`config.mk`:
```
export PLATFORM = asap7
export DESIGN_NAME = lfsr_seg_stepper
export DESIGN_NICKNAME = d
export VERILOG_FILES = /design/src/rtl/lfsr_seg_pkg.sv /design/src/rtl/sync_edge.sv /design/src/rtl/lfsr_seg_stepper.sv
export SDC_FILE = /design/constraint.sdc
export NUM_CORES = 1
export LEC_CHECK = 0
export BUFFER_PORTS_ARGS = -buffer_cell BUFx2_ASAP7_75t_R
export CORE_ASPECT_RATIO = 0.6
export CORE_MARGIN = 0.5
export CORE_UTILIZATION = 64
export CORNER = WC
export DETAILED_ROUTE_END_ITERATION = 10
export GPL_TIMING_DRIVEN = 0
export PLACE_DENSITY = 0.87
export SLEW_MARGIN = 20
export SYNTH_ARGS = -nofsm -noshare
export SYNTH_HDL_FRONTEND = slang
export SYNTH_SLANG_ARGS = --single-unit
```
`constraint.sdc`:
```
# times in ps, capacitances in fF
create_clock -name clk -period 1149 [get_ports clk]
set_clock_uncertainty 10 [all_clocks]
set_input_delay 172.35 -clock clk [delete_from_list [all_inputs] [get_ports clk]]
set_output_delay 172.35 -clock clk [all_outputs]
set_load 3 [all_outputs]
```
`src/rtl/lfsr_seg_pkg.sv`:
```
// Shared constants for the LFSR stepper: tap/seed defaults, FSM encodings and
// the hex 7-segment decode (bit0=a .. bit6=g, active-high).
package lfsr_seg_pkg;

  localparam logic [7:0] TAPS_DEFAULT       = 8'hB8;
  localparam logic [7:0] RESET_SEED_DEFAULT = 8'h01;

  typedef logic [1:0] state_t;

  localparam state_t ST_IDLE  = 2'd0;
  localparam state_t ST_RUN   = 2'd1;
  localparam state_t ST_PAUSE = 2'd2;

  function automatic logic [6:0] seg_decode(input logic [3:0] nib);
    case (nib)
      4'h0: return 7'h3F;
      4'h1: return 7'h06;
      4'h2: return 7'h5B;
      4'h3: return 7'h4F;
      4'h4: return 7'h66;
      4'h5: return 7'h6D;
      4'h6: return 7'h7D;
      4'h7: return 7'h07;
      4'h8: return 7'h7F;
      4'h9: return 7'h6F;
      4'hA: return 7'h77;
      4'hB: return 7'h7C;
      4'hC: return 7'h39;
      4'hD: return 7'h5E;
      4'hE: return 7'h79;
      default: return 7'h71;
    endcase
  endfunction

endpackage

```
`src/rtl/sync_edge.sv`:
```
// Two-flop synchronizer for an asynchronous pin plus a one-cycle rising-edge
// pulse taken from the synchronized level against a third delay stage.
module sync_edge (
  input  logic clk,
  input  logic rst,
  input  logic pin,
  output logic level,
  output logic rise
);

  logic meta;
  logic sync;
  logic prev;

  // NOTE: sequential state uses non-blocking assignments so every flop samples
  // the pre-edge value of its source, which is what makes this a shift chain.
  always_ff @(posedge clk or posedge rst) begin
    if (rst) begin
      meta <= 1'b0;
      sync <= 1'b0;
      prev <= 1'b0;
    end else begin
      meta <= pin;
      sync <= meta;
      prev <= sync;
    end
  end

  assign level = sync;
  assign rise  = sync & ~prev;

endmodule

```
`src/rtl/lfsr_seg_stepper.sv`:
```
// Maximal-length Fibonacci LFSR advanced free-running at a divided rate or by
// single steps, with a registered hex 7-segment view of the low nibble.
module lfsr_seg_stepper
  import lfsr_seg_pkg::*;
#(
  parameter int               WIDTH      = 8,
  parameter logic [WIDTH-1:0] TAPS       = TAPS_DEFAULT,
  parameter int               DIV_MAX    = 10_000_000,
  parameter logic [WIDTH-1:0] RESET_SEED = RESET_SEED_DEFAULT
) (
  input  logic             clk,
  input  logic             rst,
  input  logic             ena,
  input  logic [WIDTH-1:0] seed_in,
  input  logic             load,
  input  logic             run,
  input  logic             step,
  output logic [WIDTH-1:0] lfsr_out,
  output logic [6:0]       segments,
  output logic             dp,
  output logic             running
);

  localparam int PW = $clog2(DIV_MAX);
  localparam logic [PW-1:0] PRESC_LAST = PW'(DIV_MAX - 1);

  logic load_level, load_rise;
  logic step_level, step_rise;
  logic run_level, run_rise;
  logic unused_levels;

  sync_edge u_load (.clk(clk), .rst(rst), .pin(load), .level(load_level), .rise(load_rise));
  sync_edge u_step (.clk(clk), .rst(rst), .pin(step), .level(step_level), .rise(step_rise));
  sync_edge u_run  (.clk(clk), .rst(rst), .pin(run),  .level(run_level),  .rise(run_rise));

  assign unused_levels = ^{load_level, step_level, run_rise};

  logic [WIDTH-1:0] lfsr, lfsr_next;
  logic             dp_next;
  state_t           state, state_next;
  logic [PW-1:0]    presc, presc_next;
  logic             advance;

  // NOTE: every combinational output gets a default before any branch so no
  // path leaves it unassigned, which would otherwise infer a latch.
  always_comb begin
    lfsr_next  = lfsr;
    dp_next    = dp;
    state_next = state;
    presc_next = presc;
    advance    = 1'b0;

    if (ena) begin
      // A load edge owns the cycle: it suppresses any advance and state change.
      if (load_rise) begin
        lfsr_next  = (seed_in == '0) ? RESET_SEED : seed_in;
        presc_next = '0;
      end else begin
        case (state)
          ST_IDLE: begin
            if (run_level) begin
              state_next = ST_RUN;
              presc_next = '0;
            end else if (step_rise) begin
              advance    = 1'b1;
              state_next = ST_PAUSE;
            end
          end
          ST_RUN: begin
            if (!run_level) begin
              state_next = ST_PAUSE;
              presc_next = '0;
            end else if (presc == PRESC_LAST) begin
              advance    = 1'b1;
              presc_next = '0;
            end else begin
              presc_next = presc + 1'b1;
            end
          end
          ST_PAUSE: begin
            if (run_level) begin
              state_next = ST_RUN;
              presc_next = '0;
            end else if (step_rise) begin
              advance = 1'b1;
            end
          end
          default: state_next = ST_IDLE;
        endcase

        if (advance) begin
          lfsr_next = {lfsr[WIDTH-2:0], ^(lfsr & TAPS)};
          dp_next   = ~dp;
        end
      end
    end
  end

  // Segments are decoded from the next LFSR value so they line up with lfsr_out.
  always_ff @(posedge clk or posedge rst) begin
    if (rst) begin
      lfsr     <= RESET_SEED;
      dp       <= 1'b0;
      state    <= ST_IDLE;
      presc    <= '0;
      segments <= seg_decode(RESET_SEED[3:0]);
    end else begin
      lfsr     <= lfsr_next;
      dp       <= dp_next;
      state    <= state_next;
      presc    <= presc_next;
      segments <= seg_decode(lfsr_next[3:0]);
    end
  end

  assign lfsr_out = lfsr;
  assign running  = (state == ST_RUN);

endmodule

```
=== Yosys cells after proc, flatten, opt, wreduce, memory -nomap -nowiden ===
Memories as Yosys holds them, arrays and structs flattened. A register that Yosys moved wholly into a read port is not among the register bits.
Index checks and enable logic that the tools add are counted.

* Bits in registers: 43
* Memory bits (read-only): 112
* Bits of input ports: 14
* Output and inout port bits: 17
* Word-level logic and storage cells: 59
* Memories kept: 1

{| class="wikitable"
|+ Memories
! memory !! depth !! bits a word !! rd ports !! clocked after memory_dff !! write ports !! line !! source
|-
| (name not given) || 16 || 7 || 1 || 1 || 0 || lfsr_seg_pkg.sv:15 || <nowiki>case (nib)</nowiki>
|}

* $add $sub $neg: 1
* Equality and inequality tests: 7
* Muxes and demuxes: 21
* Bitwise operators: 6
* Reduce and logical (&&, ||, !) cells: 10

{| class="wikitable"
|+ Operator list
! cell !! number
|-
| $mux W24 || 4
|-
| $pmux W24 S2 || 1
|-
| $add A24 B1 Y24 const B || 1
|-
| $eq A24 B24 Y1 const B || 1
|-
| $mux W8 || 3
|-
| $logic_not A8 Y1 || 1
|-
| $mux W2 || 4
|-
| $reduce_xor A8 Y1 || 1
|-
| $mux W1 || 6
|-
| $pmux W2 S3 || 1
|-
| $reduce_and A3 Y1 || 2
|-
| $reduce_and A5 Y1 || 1
|-
| $mux W4 || 1
|-
| $not A1 Y1 || 4
|-
| $ne A3 B1 Y1 const B || 1
|-
| $ne A3 B2 Y1 const B || 1
|-
| $reduce_bool A3 Y1 || 1
|-
| $and A1 B1 Y1 || 2
|-
| $eq A2 B1 Y1 const B || 1
|-
| $eq A2 B2 Y1 const B || 1
|-
| $logic_not A2 Y1 || 1
|-
| $ne A2 B1 Y1 const B || 1
|-
| $ne A2 B2 Y1 const B || 1
|-
| $pmux W1 S2 || 1
|-
| other kinds (3) || 3
|}

=== Logic depth before layout (Yosys ltp) ===
* Depth in word-level cells: 10
* Gate-level depth with buffers: 11
* Depth with buffers taken out: 9

=== Modules after synthesis ===
Synthesis repeated with hierarchy kept, for this count alone.

* Cell total of the unflattened synthesis: 276
* Area total of the unflattened synthesis: 40.839 um^2

{| class="wikitable"
|+ By module, submodules not included
! module !! instances !! cells an instance !! area each (um^2) !! sequential area each (um^2)
|-
| lfsr_seg_stepper || 1 || 252 || 36.333 || 15.921
|-
| sync_edge || 3 || 8 || 1.502 || 1.137
|}

=== Worst setup path before layout ===
No wires, ideal clock.

* Kind: in2reg
* From: input port seed_in[3]
* To: register segments[0]
* Library setup time: 32.4 ps
* Data arrival time: 591.8 ps
* Required time: 1,106.6 ps
* Path slack: 514.8 ps
* Cell stages on the path: 10
* Path buffers: 1
* Cells stage by stage: OR4x1 -> OR4x1 -> AO33x2 -> AO31x2 -> OR3x2 -> INVx2 -> AO21x1 -> OR3x2 -> OA211x2 -> BUFx6f

* Cells in the longest elaborated chain, start to end: 4

{| class="wikitable"
|+ RTL lines
! what !! line !! source
|-
| from (decl) || lfsr_seg_stepper.sv:14 || <nowiki>input logic [WIDTH-1:0] seed_in,</nowiki>
|-
| $logic_not A8 Y1 || lfsr_seg_stepper.sv:56 || <nowiki>lfsr_next = (seed_in == '0) ? RESET_SEED : seed_in;</nowiki>
|-
| $mux W8 || lfsr_seg_stepper.sv:56 ||
|-
| $mux W8 || lfsr_seg_stepper.sv:55 || <nowiki>if (load_rise) begin</nowiki>
|-
| $mux W4 || lfsr_seg_stepper.sv:53 || <nowiki>if (ena) begin</nowiki>
|-
| via lfsr_next[0] || lfsr_seg_stepper.sv:38 || <nowiki>logic [WIDTH-1:0] lfsr, lfsr_next;</nowiki>
|-
| to (decl) || lfsr_seg_stepper.sv:19 || <nowiki>output logic [6:0] segments,</nowiki>
|}

The timed path passes the listed nets, and every way through them passes these cells.
A chain may end at the register's enable or synchronous reset.

=== Final worst setup path ===
* From: register presc[2]
* To: register segments[0]

* Cells in the longest elaborated chain, start to end: 9

{| class="wikitable"
|+ RTL lines
! what !! line !! source
|-
| from (decl) || lfsr_seg_stepper.sv:41 || <nowiki>logic [PW-1:0] presc, presc_next;</nowiki>
|-
| from (signal assigned) || lfsr_seg_stepper.sv:111 || <nowiki>presc <= presc_next;</nowiki>
|-
| $eq A24 B24 Y1 || lfsr_seg_stepper.sv:73 || <nowiki>end else if (presc == PRESC_LAST) begin</nowiki>
|-
| $mux W1 || lfsr_seg_stepper.sv:73 ||
|-
| $mux W1 || lfsr_seg_stepper.sv:70 || <nowiki>if (!run_level) begin</nowiki>
|-
| $pmux W1 S2 || lfsr_seg_stepper.sv:59 || <nowiki>case (state)</nowiki>
|-
| $mux W1 || lfsr_seg_stepper.sv:55 ||
|-
| $mux W1 || lfsr_seg_stepper.sv:53 ||
|-
| $mux W8 || lfsr_seg_stepper.sv:91 || <nowiki>if (advance) begin</nowiki>
|-
| $mux W8 || lfsr_seg_stepper.sv:55 ||
|-
| $mux W4 || lfsr_seg_stepper.sv:53 ||
|-
| via lfsr_next[1] || lfsr_seg_stepper.sv:38 ||
|}

The timed path passes the listed nets, and every way through them passes these cells. The select of a mux whose other input is x is not followed.

==> impl_metrics.ini <==
[logic_synthesis]
ys_seq_area_frac = 0.4729
synth_area_leaders = DFFASRHQNx1, AND2x2, INVx1
ys_seq_elements = 50
synth_top_area_frac = 0.4729
async_reset_ff_frac = 1.000
yosysUniqueCellTypes = 45
synth_top_area_cell = DFFASRHQNx1
ys.flop_type = DFFASRHQNx1
synth.avg_cell_area_um2 = 0.1507
synth_cells = 266
yosys_warnings = 1
syn_area_um2 = 40.08

[route]
m2_length_um = 274
wl_m3_um = 309
drtPass1Iterations = 4
routed_wl_um = 708
routed_via_density = 7.018
drc = 0
via_count = 2786
drtAntennaViolNets = 0
highest_layer = M5
first_iter_violations = 69
routed-wl-m4_um = 109
wl_per_cell_um = 1.783

[floorplanning]
start_util = 0.6646
num_io_pins = 31
die_h_um = 7.130
die_w_um = 11.22
core-area_um2 = 60.30
num_rows = 22
die_area_um2 = 79.97

[outcome]
run_status = finished, final reports clean

[worst_setup_path]
crit_required_ps = 1224
slowest_delay_ps = 122
ff2ff_setup_slack_ps = 526
endpoint_kind = register
critPathMaxFanout = 8
cpMostUsedCell = BUFx6f
crit_buf_inv = 4
crit_type = reg2reg
crit_slowest_cell = DFFASRHQNx1
path_cells = OR5x2 > INVx2 > AND3x4 > AND2x4 > OA21x2 > AO221x1 > BUFx6f > INVx8 > OR4x1 > OA211x2 > BUFx6f
start_kind = register
crit_family = simple AND/OR/NAND/NOR gates
critPathArrivalTime_ps = 698

[clock_tree]
worstSkewPairLatency_ps = 84
h-tree-depth = 2
clock_sinks = 50
clk_path_buf_depth = 2
cts_root_buffer = BUFx2
hold_buffers = 0
cts_setup_buffers = 0
path_clk_slew_ps = 62
cts_resized = 0
cts_tree = built
cts_made_buffers = 5

[cells_and_area]
seqCellArea_um2 = 18.95
final_cells = 397
diodes = 0
layout-drive-gt1-share = 0.3428
multi_input_area_um2 = 18.12
nFillCells = 298
final_nets = 368
area_growth_pct = 16.73

[pwr]
cellPowerDensity_nw_per_um2 = 1996
ir_worst_vdd_mv = 1.683
p_leak_nw = 459.9

[sta]
post-route-period-util = 0.5426
rsz0062_at_grt = false
setup_viol = 0
setup_tns_ps = 0
fmax_ghz = 1.604
worstMarginPinSlew_ps = 111.3
period_needed_ps = 623.4
drv_slew = 0
hold_viol_final = 0
slew_headroom = 0.6520

[run]
drv_cap = 0

[placed_design]
portBuffers = 30
hpwl_um = 564.9
place.gp.congestion = 0.5844
dp_cells = 391

[hold_path]
hold_path.class = reg2reg

[grt]
grt_max_degree = 26
grt_usage = 0.1165
overflow = 0
grt_pass1_wl_um = 1155
grt_pass1_vias = 2396
[Yosys cell counts (2+ instances only)]
master and number:
AND2x2 20, AND3x1 18, AND4x1 3, AND4x2 5
AO21x1 11, AO221x1 2, AO22x1 5, AOI22x1 2
BUFx2 4, BUFx6f 3, DFFASRHQNx1 50, INVx1 39
INVx2 4, INVx8 2, NAND2x1 9, NOR2x1 4
OA211x2 4, OA21x2 5, OAI21x1 8, OAI22x1 3
OR2x2 3, OR3x1 14, OR3x2 2, OR4x1 7
OR4x2 2, OR5x1 3, OR5x2 3, XNOR2x2 9
XOR2x2 6
[report_power, final]
| part | switching, mW | leakage, nW | internal [mW] |
|---|---|---|---|
| logic | 0.0190 | 343 | 0.0173 |
| registers | 0.00357 | 109 | 0.0359 |
| clock network | 0.0114 | 8.02 | 0.00580 |
[final cells by class]
cell class              instances  area share
flip-flops and latches         50      0.4051
multi-input cells             163      0.3873
repair buffers                 32     0.05796
inverters                      45     0.04830
tie cells                      50     0.04674
well taps                      44     0.02742
plain buffers                   7     0.01558
clock buffers                   6     0.01153
[routing by layer]
metal | up-vias | GRT usage
M1 | 1030 | -
M2 | 1490 | 0.3263
M3 | 241 | 0.2015
M4 | 25 | 0.03058
M5 | 0 | 0.02187
M6 | 0 | 0
M7 | - | 0
[worst paths after layout]
| check | from | end | depth (start not counted) |
|---|---|---|---|
| worst max register to register | presc[2]$_DFFE_PP0P_ | segments[0]$_DFF_PP0_ | 11 |
| worst max-delay path | presc[2]$_DFFE_PP0P_ | segments[0]$_DFF_PP0_ | 11 |
| worst min-delay path | u_run.meta$_DFF_PP0_ | u_run.level$_DFF_PP0_ | 1 |
| worst min register to register | u_run.meta$_DFF_PP0_ | u_run.level$_DFF_PP0_ | 1 |
| min in group asynchronous | rst | segments[0]$_DFF_PP0_ | 2 |
| max in group asynchronous | rst | u_step.meta$_DFF_PP0_ | 4 |
[registers in the layout (all words and copies together) (netlist names)]
register / count
state: 2
u_run.meta: 1
dp: 1
u_load.prev: 1
lfsr_out: 8
u_step.prev: 1
u_step.meta: 1
u_load.level: 1
u_load.meta: 1
presc: 24
u_step.level: 1
segments: 7
u_run.level: 1
[per-stage QoR]
stage / utilization / instance area, µm² / total power, mW / hold WS [ps] / setup slack (ps)
floorplan: - / 42.22 / 0.06881 / 57.23 / 514.8
global placement: 0.7577 / 45.69 / 0.07611 / 57.22 / 462.5
detailed placement: 0.7669 / 46.25 / 0.07699 / 61.98 / 461.7
CTS: 0.7759 / 46.79 / 0.09340 / 51.88 / 529.3
global route: 0.7759 / 46.79 / 0.09661 / 55.18 / 514.7
finish: 0.7759 / 46.79 / 0.09341 / 50.63 / 525.6
[cells by family after synthesis]
logic type | count (synthesis) | share of synthesized area
DFF | 50 | 0.4729
AOI/OAI and AO/OA | 47 | 0.1448
xor gates and xnor gates | 16 | 0.06439
other | 1 | 0.001091
and+or+nand+nor | 99 | 0.2397
adders and majority gates | 1 | 0.003274
buffers and inverters | 52 | 0.07385
[placed cells by master, fill, tap and decap left out, types with 2 or more instances in the layout]
master,instances
AND2x2,20
AND3x1,18
AND4x1,3
AND4x2,5
AO21x1,11
AO221x1,2
AO22x1,5
AOI22x1,2
BUFx2,39
BUFx6f,3
DFFASRHQNx1,50
INVx1,38
INVx2,4
INVx8,2
NAND2x1,9
NOR2x1,4
OA211x2,4
OA21x2,5
OAI21x1,8
OAI22x1,3
OR2x2,3
OR3x1,14
OR3x2,2
OR4x1,7
OR4x2,2
OR5x1,3
OR5x2,3
TIEHIx1,50
XNOR2x2,9
XOR2x2,6
(Power assumes the default switching activity.)
